===== config.mk =====
export PLATFORM = asap7
export DESIGN_NAME = cernbe_master
export DESIGN_NICKNAME = d
export VERILOG_FILES = /design/src/rtl/cernbe_pkg.sv /design/src/rtl/cernbe_timeout.sv /design/src/rtl/cernbe_master.sv
export SDC_FILE = /design/constraint.sdc
export NUM_CORES = 1
export LEC_CHECK = 0
export BUFFER_PORTS_ARGS = -buffer_cell BUFx2_ASAP7_75t_R
export CAP_MARGIN = 20
export CORE_ASPECT_RATIO = 1.4
export CORE_MARGIN = 1.2
export CORE_UTILIZATION = 41
export CORNER = WC
export DETAILED_ROUTE_END_ITERATION = 10
export SKIP_LAST_GASP = 1
export SYNTH_ARGS = -nofsm -noshare
export SYNTH_HDL_FRONTEND = slang
export SYNTH_SLANG_ARGS = --single-unit

===== constraint.sdc =====
# times in ps, capacitances in fF
create_clock -name Clk -period 780 [get_ports Clk]
set_input_delay 78 -clock Clk [delete_from_list [all_inputs] [get_ports Clk]]
set_output_delay 78 -clock Clk [all_outputs]
set_load 5 [all_outputs]

===== src/rtl/cernbe_pkg.sv =====
// Shared types and helpers for the CERN-BE bus initiator.
//   state_t       : initiator FSM states
//   phase_t       : which half of an access the current bus cycle carries
//   SIZE_16/32    : host size_i encoding
//   tmo_cnt_width : bits needed for a wait counter that must reach TIMEOUT-1
package cernbe_pkg;

  typedef enum logic [1:0] {
    ST_IDLE = 2'd0,
    ST_STB  = 2'd1,
    ST_WAIT = 2'd2,
    ST_DONE = 2'd3
  } state_t;

  typedef enum logic [1:0] {
    PH_SINGLE = 2'd0,
    PH_HI     = 2'd1,
    PH_LO     = 2'd2
  } phase_t;

  localparam logic SIZE_16 = 1'b0;
  localparam logic SIZE_32 = 1'b1;

  function automatic int tmo_cnt_width(input int timeout);
    return (timeout < 2) ? 1 : $clog2(timeout);
  endfunction

endpackage


===== src/rtl/cernbe_timeout.sv =====
// Per-bus-cycle wait counter.
//   clk, rst_n : clock, async active-low reset
//   load       : clear the count (issued while the strobe is on the bus)
//   en         : count one more wait cycle without Done
//   expired    : the current wait cycle is the TIMEOUT-th one; never set when TIMEOUT=0
module cernbe_timeout
  import cernbe_pkg::*;
#(
  parameter int TIMEOUT = 255
) (
  input  logic clk,
  input  logic rst_n,
  input  logic load,
  input  logic en,
  output logic expired
);

  localparam int CW = tmo_cnt_width(TIMEOUT);
  localparam logic [CW-1:0] LAST = CW'((TIMEOUT > 0) ? TIMEOUT - 1 : 0);

  logic [CW-1:0] cnt;

  // Saturates at LAST so a disabled timeout never wraps back to zero.
  always_ff @(posedge clk or negedge rst_n) begin
    if (!rst_n)                   cnt <= '0;
    else if (load)                cnt <= '0;
    else if (en && (cnt != LAST)) cnt <= cnt + 1'b1;
  end

  assign expired = (TIMEOUT != 0) && (cnt == LAST);

endmodule


===== src/rtl/cernbe_master.sv =====
// Host-to-CERN-BE bus initiator. One outstanding host request; 32-bit
// accesses become two 16-bit bus cycles (high half at the even word,
// low half at the odd word). Every output is registered.
//   Clk, rst_n                     : clock, async active-low reset
//   req_i/we_i/size_i/adr_i/wdat_i : host request, taken only in IDLE
//   busy_o/ack_o/err_o/rdat_o      : host status and read data
//   VMEAddr/VMERdMem/VMEWrMem/VMEWrData : bus request side
//   VMERdData/VMERdDone/VMEWrDone       : bus responder side
module cernbe_master
  import cernbe_pkg::*;
#(
  parameter int AW      = 8,
  parameter int TIMEOUT = 255
) (
  input  logic          Clk,
  input  logic          rst_n,
  input  logic          req_i,
  input  logic          we_i,
  input  logic          size_i,
  input  logic [AW-1:1] adr_i,
  input  logic [31:0]   wdat_i,
  output logic          busy_o,
  output logic          ack_o,
  output logic          err_o,
  output logic [31:0]   rdat_o,
  output logic [AW-1:1] VMEAddr,
  output logic          VMERdMem,
  output logic          VMEWrMem,
  output logic [15:0]   VMEWrData,
  input  logic [15:0]   VMERdData,
  input  logic          VMERdDone,
  input  logic          VMEWrDone
);

  state_t        state;
  phase_t        phase;
  logic          we_q;
  logic [AW-1:1] adr_q;
  logic [15:0]   wlo_q;
  logic [15:0]   rhi_q;
  logic          done_hit;
  logic          expired;

  // Only the Done matching the access direction counts, and only in WAIT.
  assign done_hit = (state == ST_WAIT) && (we_q ? VMEWrDone : VMERdDone);

  cernbe_timeout #(.TIMEOUT(TIMEOUT)) u_timeout (
    .clk     (Clk),
    .rst_n   (rst_n),
    .load    (state == ST_STB),
    .en      ((state == ST_WAIT) && !done_hit),
    .expired (expired)
  );

  always_ff @(posedge Clk or negedge rst_n) begin
    if (!rst_n) begin
      state     <= ST_IDLE;
      phase     <= PH_SINGLE;
      we_q      <= 1'b0;
      adr_q     <= '0;
      wlo_q     <= '0;
      rhi_q     <= '0;
      busy_o    <= 1'b0;
      ack_o     <= 1'b0;
      err_o     <= 1'b0;
      rdat_o    <= '0;
      VMEAddr   <= '0;
      VMERdMem  <= 1'b0;
      VMEWrMem  <= 1'b0;
      VMEWrData <= '0;
    end else begin
      ack_o    <= 1'b0;
      err_o    <= 1'b0;
      VMERdMem <= 1'b0;
      VMEWrMem <= 1'b0;
      case (state)
        ST_IDLE: begin
          if (req_i) begin
            we_q     <= we_i;
            adr_q    <= adr_i;
            wlo_q    <= wdat_i[15:0];
            phase    <= (size_i == SIZE_32) ? PH_HI : PH_SINGLE;
            busy_o   <= 1'b1;
            VMERdMem <= !we_i;
            VMEWrMem <= we_i;
            // adr_i[1] is ignored for 32-bit accesses: the high half is the even word.
            VMEAddr   <= (size_i == SIZE_32) ? {adr_i[AW-1:2], 1'b0} : adr_i;
            VMEWrData <= (size_i == SIZE_16) ? wdat_i[15:0] : wdat_i[31:16];
            state     <= ST_STB;
          end
        end
        ST_STB: state <= ST_WAIT;
        ST_WAIT: begin
          if (done_hit) begin
            if (phase == PH_HI) begin
              if (!we_q) rhi_q <= VMERdData;
              phase     <= PH_LO;
              VMERdMem  <= !we_q;
              VMEWrMem  <= we_q;
              VMEAddr   <= {adr_q[AW-1:2], 1'b1};
              VMEWrData <= wlo_q;
              state     <= ST_STB;
            end else begin
              if (!we_q)
                rdat_o <= (phase == PH_LO) ? {rhi_q, VMERdData} : {16'h0000, VMERdData};
              ack_o <= 1'b1;
              state <= ST_DONE;
            end
          end else if (expired) begin
            // Any pending low half is dropped; the host sees zero data.
            rdat_o <= '0;
            ack_o  <= 1'b1;
            err_o  <= 1'b1;
            state  <= ST_DONE;
          end
        end
        ST_DONE: begin
          busy_o <= 1'b0;
          state  <= ST_IDLE;
        end
        default: state <= ST_IDLE;
      endcase
    end
  end

endmodule


==> flow_metrics.env, run 1 <==
export IMPL_max_slew_margin_pct=13.4
export IMPL_synth_seq_area_share_pct=53.5
export IMPL_cell_internal_pwr_mw=0.356
export IMPL_core_um2=188
export IMPL_finalSetupViolCount=0
export IMPL_grt_max_degree=78
export IMPL_insertion_delay_ps=100
export IMPL_cp_start_kind="flop"
export IMPL_endpoint_kind="flop"
export IMPL_setup_tns_ps=0
export IMPL_synthCells=521
export IMPL_synthSimpleGateAreaFrac_pct=13.5
export IMPL_regToRegEndpoint="VMEWrData[4]"
export IMPL_drv_slew=0
export IMPL_n_antenna_cell=0
export IMPL_reg2reg_depth=7
export IMPL_cts_max_path_buffers=2
export IMPL_drive_above_1_share_pct=32.2
export IMPL_cp_num_buf_inv=3
export IMPL_worst_pin_slew_ps=277
export IMPL_cp_top_family="buffers and inverters"
export IMPL_post_route_period_util_pct=71.6
export IMPL_synthToLayoutAreaGrowth_pct=23.3
export IMPL_clock_root_buffer="BUFx4"
export IMPL_synth_compound_area_share_pct=24.0
export IMPL_drtAntennaViolNets=0
export IMPL_worst_ep_arrival_time_ps=655
export IMPL_hold_viol=3
export IMPL_die_area_um2=265
export IMPL_wirelength_um=1690
export IMPL_place_ws_ps=229
export IMPL_dr_max_layer_used="M5"
export IMPL_dr_wl_m4_um=150
export IMPL_m3_length_um=849
export IMPL_cts_tree="done"
export IMPL_max_freq_ghz=1.79
export IMPL_ys_seq_elements=111
export IMPL_cts_buffers=9
export IMPL_path_max_fanout=39
export IMPL_grt_overflow_total=0
export IMPL_core_rowCount=60
export IMPL_layout_common_cells="BUFx2, DFFASRHQNx1, TIEHIx1, INVx1, AO21x1"
export IMPL_crit_chain="INVx1 -> NAND2x1 -> BUFx2 -> OAI22x1 -> BUFx2 -> AOI211x1 -> AO21x1"
export IMPL_ir_worst_vdd_uv=1770
export IMPL_max_cap_viol_count=0
export IMPL_rr_startpoint="state[1]"
export IMPL_timing_final_ws_setup_ps=222
export IMPL_clock_sinks=111
export IMPL_worstPathRequired_ps=877
export IMPL_power_density_nw_per_um2=6380
export IMPL_ff2ff_setup_slack_ps=222
export IMPL_yosys_area_share_adder_pct=0
export IMPL_vias=5640
export IMPL_vias_per_cell=6.39
export IMPL_wl_m2_um=632
export IMPL_yosysUniqueCellTypes=29
export IMPL_drc_errors=0
export IMPL_rsz0062_at_grt="no"
export IMPL_worstSetupPathType="reg2reg"
export IMPL_status="complete, but fails checks"
export IMPL_crit_slowest_cell="BUFx2"
export IMPL_grt_pass1_wl_um=2710
export IMPL_yosys_warnings=1
export IMPL_io_buffers=121
export IMPL_dieHeight_um=18.8
export IMPL_clkSlewWorstSetupHoldPaths_ps=50
export IMPL_firstDrtPassIters=3
export IMPL_post_dp_hpwl_um=1190
export IMPL_final_core_util_pct=51.5
export IMPL_cts_setup_buffers=0
export IMPL_min_period_ps=558
export IMPL_power_leakage_nw=836
export IMPL_routedWlPerCell_um=1.92
export IMPL_final_common_cell="BUFx2"
export IMPL_syn_cell_area_um2=78.6
export IMPL_dieWidth_um=14.1
export IMPL_grt_use_total_pct=7.99
export IMPL_start_util_pct=41.8
export IMPL_violations="hold timing"
export IMPL_power_share_combinational_pct=49.1
export IMPL_clock_skew_final_ps=7.74
export IMPL_pin_count=122
export IMPL_cp_common_cell="BUFx2"
export IMPL_h_tree_depth=3
export IMPL_pwr_share_clk_pct=11.6
export IMPL_drt_iter0_markers=116
export IMPL_grt_pass1_vias=5368
export IMPL_p_seq_share_pct=39.3
export IMPL_switching_power_mw=0.261
export IMPL_yosys_area_share_xor_xnor_pct=0.408
export IMPL_fin_hold_ws_ps=-4.84
export IMPL_syn_avg_cell_area_um2=0.151
export IMPL_p_sw_share_pct=42.3
export IMPL_critPathMaxStageDelay_ps=132
export IMPL_hold_class="in2async"
export IMPL_synth_comb_area_leader="compound AO/OA/AOI/OAI gates"
export IMPL_final_nets=819
export IMPL_gp_congestion=0.537
## cell type report
class | instances | area, µm²
tap | 120 | 3.50
tie | 111 | 4.86
clock inverter | 5 | 0.481
inverter | 86 | 3.76
sequential | 111 | 42.1
multi-input combinational | 286 | 29.8
clock buffer | 11 | 1.30
timing repair buffer | 152 | 11.2
fill | 991 | 91.2
## synth_stat cells (all sizes together)
| library cell | count | area share, % |
|---|---|---|
| AND2 | 6 | 0.67 |
| AND3 | 7 | 0.78 |
| AOI221 | 2 | 0.52 |
| AO32 | 2 | 0.30 |
| INV | 86 | 4.8 |
| AND4 | 17 | 2.2 |
| DFFASRHQN | 111 | 54 |
| AO21 | 59 | 6.6 |
| OR4 | 4 | 0.52 |
| OA211 | 40 | 5.9 |
| XOR2 | 2 | 0.41 |
| OAI22 | 1 | 0.19 |
| OR3 | 8 | 0.89 |
| AOI21 | 24 | 3.6 |
| AOI211 | 16 | 3.6 |
| OR5 | 2 | 0.32 |
| NAND2 | 48 | 5.5 |
| OR2 | 3 | 0.33 |
| NOR2 | 21 | 2.3 |
| BUF | 37 | 3.7 |
| OAI21 | 5 | 0.74 |
| OA22 | 1 | 0.19 |
| TIEHI | 1 | 0.056 |
| OA21 | 18 | 2.3 |
## per-stage QoR
stage / instances / instance area (µm²) / total power [mW] / hold slack [ps]
finish: 882 / 96.9 / 0.618 / -4.84
global route: 882 / 96.9 / 0.645 / 0.120
CTS: 860 / 95.3 / 0.622 / 0.0615
detailed placement: 843 / 93.5 / 0.551 / 84.1
global placement: 843 / 93.5 / 0.548 / 83.9
floorplan: 631 / 83.4 / 0.489 / 49.8
## cell families after synthesis
logic type / count (synthesis)
flops: 111
other cells: 1
compound gates: 168
buf+inv: 123
simple gates: 116
xor+xnor: 2
## routing by layer
layer | vias up | track usage [%]
M7 | - | 0
M6 | 0 | 0
M5 | 0 | 2.52
M4 | 62 | 2.75
M3 | 319 | 16.5
M2 | 3159 | 17.3
M1 | 2100 | -
## power by group through the flow
stage	Combinational, mW	Clock [mW]	Sequential, mW
final	0.303	0.0718	0.243
after global routing	0.321	0.0774	0.248
after CTS	0.305	0.0732	0.244
after detailed placement	0.304	0	0.248
after global placement	0.301	0	0.247
after floorplan	0.247	0	0.242
## state kept, by name, indices dropped and copies added (netlist names), 2 cells and up
register / cells
rdat_o: 32
VMEWrData: 16
rhi_q: 16
wlo_q: 16
u_timeout.cnt: 8
VMEAddr: 7
adr_q: 6
phase: 2
state: 2
## worst register-to-register path: stages (launching register included)
cell and delay, ps:
DFFASRHQNx1 125, INVx1 46, NAND2x1 38, BUFx2 76, OAI22x1 29, BUFx2 132
AOI211x1 67, AO21x1 45
## repair_timing
item | in CTS | in global routing
hold buffers | 1 | 22
gates resized for setup | 0 | 0
hold endpoints to repair | 1 | 22
## how the worst max path moves through the flow
stage / from / to / depth (start not counted)
finish: state[1] / VMEWrData[4] / 7
global route: state[1] / VMEWrData[4] / 7
CTS: state[1] / VMEWrData[0] / 7
detailed placement: state[1] / VMEWrData[14] / 7
global placement: state[1] / VMEWrData[6] / 7
floorplan: state[1] / VMEWrData[11] / 7
Note: power is estimated with default switching activity, not from simulation.
==> run 2: changes to the inputs <==
- PLACE_DENSITY: default -> 0.66
- clock period: 780 -> 480 ps (I/O delays scaled with it)
==> run 2 against run 1 <==
  * The run still ends with hold timing unresolved
  * Via count is 2.6% higher
  * Routed wire length is 1.7% higher
  * Hold slack better by 0.70 ps
  * Register-to-register slack worse by 200 ps
  * Non-clock buffer count is 51 higher
  * Worst setup slack worse by 200 ps
  * Global-route usage is 0.13 points higher
  * Critical path type unchanged
  * Largest power group unchanged
==> flow_metrics.env, run 2 (synthesis gave the netlist of run 1 again) <==
export IMPL_clock_skew_final_ps=6.73
export IMPL_clock_sinks=111
export IMPL_dr_wl_m4_um=150
export IMPL_largest_reg_flops=32
export IMPL_ff2ff_setup_slack_ps=20
export IMPL_worstPathRequired_ps=571
export IMPL_power_leakage_nw=896
export IMPL_final_common_cell="BUFx2"
export IMPL_grt_pass1_wl_um=2770
export IMPL_vias=5788
export IMPL_drive_above_1_share_pct=36.3
export IMPL_cts_max_path_buffers=2
export IMPL_dp_cells=855
export IMPL_fillers=1011
export IMPL_cts_setup_buffers=0
export IMPL_hold_viol=3
export IMPL_post_dp_hpwl_um=1240
export IMPL_top_register="rdat_o"
export IMPL_dieWidth_um=14.1
export IMPL_h_tree_depth=3
export IMPL_cts_tree="done"
export IMPL_crit_slowest_cell="OR5x2"
export IMPL_final_nets=870
export IMPL_hold_class="in2async"
export IMPL_worst_ep_arrival_time_ps=551
export IMPL_cp_common_cell="NAND2x2"
export IMPL_insertion_delay_ps=97
export IMPL_grt_pass1_vias=5721
export IMPL_cp_start_kind="flop"
export IMPL_grt_overflow_total=0
export IMPL_rsz0062_at_grt="no"
export IMPL_max_cap_viol_count=0
export IMPL_drv_slew=0
export IMPL_post_route_period_util_pct=95.9
export IMPL_status="complete, but fails checks"
export IMPL_fin_hold_ws_ps=-4.14
export IMPL_regToRegEndpoint="rdat_o[8]"
export IMPL_reg2reg_depth=5
export IMPL_total_power_mw=1.01
export IMPL_core_um2=188
export IMPL_rr_startpoint="u_timeout.cnt[5]"
export IMPL_m3_length_um=893
export IMPL_pin_count=122
export IMPL_layoutNonFillerInstCount=932
export IMPL_gp_congestion=0.572
export IMPL_ir_worst_vdd_uv=2510
export IMPL_violations="hold timing"
export IMPL_clkSlewWorstSetupHoldPaths_ps=45
export IMPL_endpoint_kind="flop"
export IMPL_path_max_fanout=32
export IMPL_worst_pin_slew_ps=226
export IMPL_cts_buffers=9
export IMPL_io_buffers=121
export IMPL_cp_top_family="simple AND/OR/NAND/NOR gates"
export IMPL_die_area_um2=265
export IMPL_max_freq_ghz=2.17
export IMPL_wl_m2_um=612
export IMPL_n_antenna_cell=0
export IMPL_cp_num_buf_inv=0
export IMPL_crit_path_start="u_timeout.cnt[5]"
export IMPL_dieHeight_um=18.8
export IMPL_firstDrtPassIters=4
export IMPL_dpl_cell_area_um2=94.6
export IMPL_routedWlPerCell_um=1.85
export IMPL_worstSetupPathType="reg2reg"
export IMPL_max_slew_margin_pct=29.4
export IMPL_cts_resized=0
export IMPL_grt_max_degree=67
export IMPL_setup_tns_ps=0
export IMPL_vias_per_cell=6.21
export IMPL_cts_hold_buf=55
export IMPL_crit_cells=5
export IMPL_finalSetupViolCount=0
export IMPL_clock_root_buffer="BUFx4"
export IMPL_synthToLayoutAreaGrowth_pct=28.3
export IMPL_core_rowCount=60
export IMPL_layout_common_cells="BUFx2, DFFASRHQNx1, TIEHIx1, INVx1, AO21x1"
export IMPL_critPathMaxStageDelay_ps=108
export IMPL_min_period_ps=460
export IMPL_power_density_nw_per_um2=10000
export IMPL_finalInstanceArea_um2=101
export IMPL_drc_errors=0
export IMPL_grt_use_total_pct=8.12
export IMPL_crit_chain="OR4x1 -> OR5x2 -> NAND2x2 -> NAND2x2 -> AO21x2"
export IMPL_start_util_pct=41.8
export IMPL_wirelength_um=1720
export IMPL_drt_iter0_markers=149
export IMPL_drtAntennaViolNets=0
export IMPL_final_core_util_pct=53.6
run 2: cell count changes in the layout (fill, tap and decap cells not counted), sizes merged:
cell | previous run | this run
BUF | 163 | 216
INV | 91 | 88
run 2: worst max path at each step:
stage / to
6_report: rdat_o[8]
2_1_floorplan: VMEWrData[11]
5_1_grt: rdat_o[8]
3_3_place_gp: rdat_o[11]
4_1_cts: rdat_o[8]
3_5_place_dp: rdat_o[8]
run 2: stage by stage:
stage                     setup slack, ps  hold slack [ps]
after floorplan                      35.2             19.8
after global placement               34.1             70.4
after detailed placement             29.7             70.1
after CTS                            20.6            0.129
after global routing                 3.96           0.0674
final                                19.7            -4.14
run 2: cell type report:
type                    instances  area, µm²  area share, %
tie cells                     111       4.86           4.81
multi-input cells             286       29.8           29.5
flip-flops and latches        111       42.1           41.7
well taps                     120       3.50           3.47
inverters                      86       3.76           3.73
clock inverters                 2      0.160          0.159
repair buffers                203       15.2           15.0
clock buffers                  13       1.55           1.53
run 2: layer usage:
| metal | share of wire, % | up-vias | global-route usage [%] |
|---|---|---|---|
| M1 | - | 2201 | - |
| M2 | 36 | 3202 | 17.1 |
| M3 | 52 | 319 | 17.4 |
| M4 | 8.7 | 66 | 2.21 |
| M5 | 3.8 | 0 | 2.90 |
| M6 | 0 | 0 | 0 |
| M7 | 0 | - | 0 |
run 2: where the power goes:
part / switching [mW] / leakage [nW] / internal [mW]
Sequential: 0.0565 / 259 / 0.337
Combinational: 0.299 / 609 / 0.207
Clock: 0.0654 / 29.1 / 0.0474
==> run 3: changes to the inputs <==
- CORE_ASPECT_RATIO: 1.4 -> 0.9
==> run 3 against run 2 <==
  * The run now ends clean
  * Final area decreased by 0.24%
  * Routed wire length increased by 0.70%
  * Largest power group unchanged
  * Combinational power about the same
  * Global-route usage decreased by 0.21 points
  * Final cell count decreased by 2.0%
  * Register-to-register slack about the same
  * Clock skew increased by 0.96 ps
==> flow_metrics.env, run 3 (synthesis gave the netlist of run 1 again) <==
export IMPL_setup_tns_ps=0
export IMPL_insertion_delay_ps=98
export IMPL_power_density_nw_per_um2=10000
export IMPL_hold_viol=0
export IMPL_cp_start_kind="flop"
export IMPL_clkSlewWorstSetupHoldPaths_ps=51
export IMPL_hold_depth=3
export IMPL_min_to="rhi_q[6]"
export IMPL_start_util_pct=41.8
export IMPL_max_freq_ghz=2.18
export IMPL_pin_count=122
export IMPL_post_dp_hpwl_um=1200
export IMPL_dr_wl_m4_um=188
export IMPL_ff2ff_setup_slack_ps=21
export IMPL_drive_above_1_share_pct=36.7
export IMPL_vias=5998
export IMPL_min_period_ps=459
export IMPL_largest_reg_flops=32
export IMPL_grt_use_total_pct=7.91
export IMPL_worstPathRequired_ps=573
export IMPL_dp_cells=828
export IMPL_wl_m2_um=634
export IMPL_h_tree_depth=3
export IMPL_cp_top_family="simple AND/OR/NAND/NOR gates"
export IMPL_fillers=993
export IMPL_cts_buffers=9
export IMPL_layoutNonFillerInstCount=913
export IMPL_core_um2=188
export IMPL_clock_root_buffer="BUFx4"
export IMPL_max_cap_viol_count=0
export IMPL_die_area_um2=264
export IMPL_synthToLayoutAreaGrowth_pct=28.0
export IMPL_regToRegEndpoint="rdat_o[25]"
export IMPL_cp_num_buf_inv=1
export IMPL_drc_errors=0
export IMPL_min_delay_start="VMERdData[6]"
export IMPL_firstDrtPassIters=4
export IMPL_m2_usage_pct=18.7
export IMPL_cts_max_path_buffers=2
export IMPL_n_antenna_cell=0
export IMPL_m3_length_um=840
export IMPL_ir_worst_vdd_uv=2650
export IMPL_post_route_period_util_pct=95.7
export IMPL_worst_pin_slew_ps=225
export IMPL_dieHeight_um=15.5
export IMPL_final_core_util_pct=53.4
export IMPL_max_slew_margin_pct=29.7
export IMPL_crit_chain="OR4x1 -> OR5x2 -> NAND2x2 -> BUFx2 -> OA211x2 -> AOI21x1"
export IMPL_vias_per_cell=6.57
export IMPL_grt_use_m3_pct=15.6
export IMPL_crit_slowest_cell="OR5x2"
export IMPL_endpoint_kind="flop"
export IMPL_gp_congestion=0.586
export IMPL_grt_max_degree=72
export IMPL_rr_startpoint="u_timeout.cnt[5]"
export IMPL_top_register="rdat_o"
export IMPL_worstSetupPathType="reg2reg"
export IMPL_rsz0062_at_grt="no"
export IMPL_core_rowCount=48
export IMPL_hold_class="in2reg"
export IMPL_place_ws_ps=29.0
export IMPL_drtAntennaViolNets=0
export IMPL_status="complete, no violations"
export IMPL_drv_slew=0
export IMPL_seqCellArea_um2=42.1
export IMPL_reg2reg_depth=6
export IMPL_clock_skew_final_ps=7.70
export IMPL_fin_hold_ws_ps=5.00
export IMPL_worst_ep_arrival_time_ps=552
export IMPL_clock_sinks=111
export IMPL_multi_input_area_um2=29.9
export IMPL_grt_overflow_total=0
export IMPL_cts_tree="done"
export IMPL_layout_common_cells="BUFx2, DFFASRHQNx1, TIEHIx1, INVx1, AO21x1"
export IMPL_grt_pass1_vias=5554
export IMPL_finalSetupViolCount=0
export IMPL_dieWidth_um=17.0
export IMPL_final_common_cell="BUFx2"
export IMPL_grt_pass1_wl_um=2750
export IMPL_path_max_fanout=16
export IMPL_wirelength_um=1730
export IMPL_drt_iter0_markers=215
export IMPL_power_leakage_nw=898
export IMPL_timing_final_ws_setup_ps=20.6
export IMPL_routedWlPerCell_um=1.90
export IMPL_io_buffers=121
export IMPL_grt_busiest_layer="M2"
export IMPL_final_nets=874
export IMPL_m4_usage_pct=1.96
export IMPL_critPathMaxStageDelay_ps=108
==> run 3: cell count changes in the layout (fill, tap and decap cells not counted), sizes merged <==
cell	previous run	this run
CKINVDC	0	1
INV	88	91
NAND2	48	49
==> run 3: through the flow <==
| step | cell area [µm²] | power [mW] |
|---|---|---|
| after floorplan | 83.4 | 0.794 |
| after global placement | 93.7 | 0.892 |
| after detailed placement | 93.7 | 0.899 |
| after CTS | 99.7 | 1.01 |
| after global routing | 101 | 1.05 |
| final | 101 | 1.01 |
==> run 3: final cells by class <==
class / instances / share of cell area, %
multi-input cells: 287 / 29.8
flip-flops and latches: 111 / 41.8
well taps: 96 / 2.78
clock buffers: 10 / 0.985
inverters: 86 / 3.74
clock inverters: 6 / 0.739
tie cells: 111 / 4.83
repair buffers: 206 / 15.3
==> run 3: repair_timing <==
action	in CTS	in global routing
endpoints found under the hold margin	126	10
hold buffers	58	8
gates resized for setup	0	3
endpoints found under the setup margin	0	3
setup buffers	0	2
==> run 3: report_power, final <==
group / total [mW] / leakage [nW] / internal (mW) / switching [mW]
combinational: 0.509 / 615 / 0.207 / 0.302
sequential: 0.394 / 259 / 0.337 / 0.0567
clock: 0.106 / 24.4 / 0.0340 / 0.0725
total: 1.01 / 898 / 0.578 / 0.431
==> run 3: metal layers <==
layer	share of wire [%]	vias up
M2	37	3273
M3	48	429
M4	11	85
M1	-	2211
M7	0	-
M6	0	0
M5	4.1	0
==> run 3: worst max-delay path by stage <==
| stage | to | start | slack, ps | cells after the start |
|---|---|---|---|---|
| after global placement | rdat_o[8] | u_timeout.cnt[5] | 33 | 5 |
| after floorplan | VMEWrData[11] | state[1] | 35 | 7 |
| final | rdat_o[25] | u_timeout.cnt[5] | 21 | 6 |
| after CTS | rdat_o[9] | we_q | 23 | 5 |
| after global routing | rdat_o[25] | u_timeout.cnt[5] | 6 | 6 |
| after detailed placement | rdat_o[8] | we_q | 29 | 5 |
==> run 3: worst reg2reg max path, stage delays in order (launching register included) <==
cell         delay, ps
DFFASRHQNx1        101
OR4x1               63
OR5x2              108
NAND2x2             46
BUFx2               65
OA211x2             54
AOI21x1             16
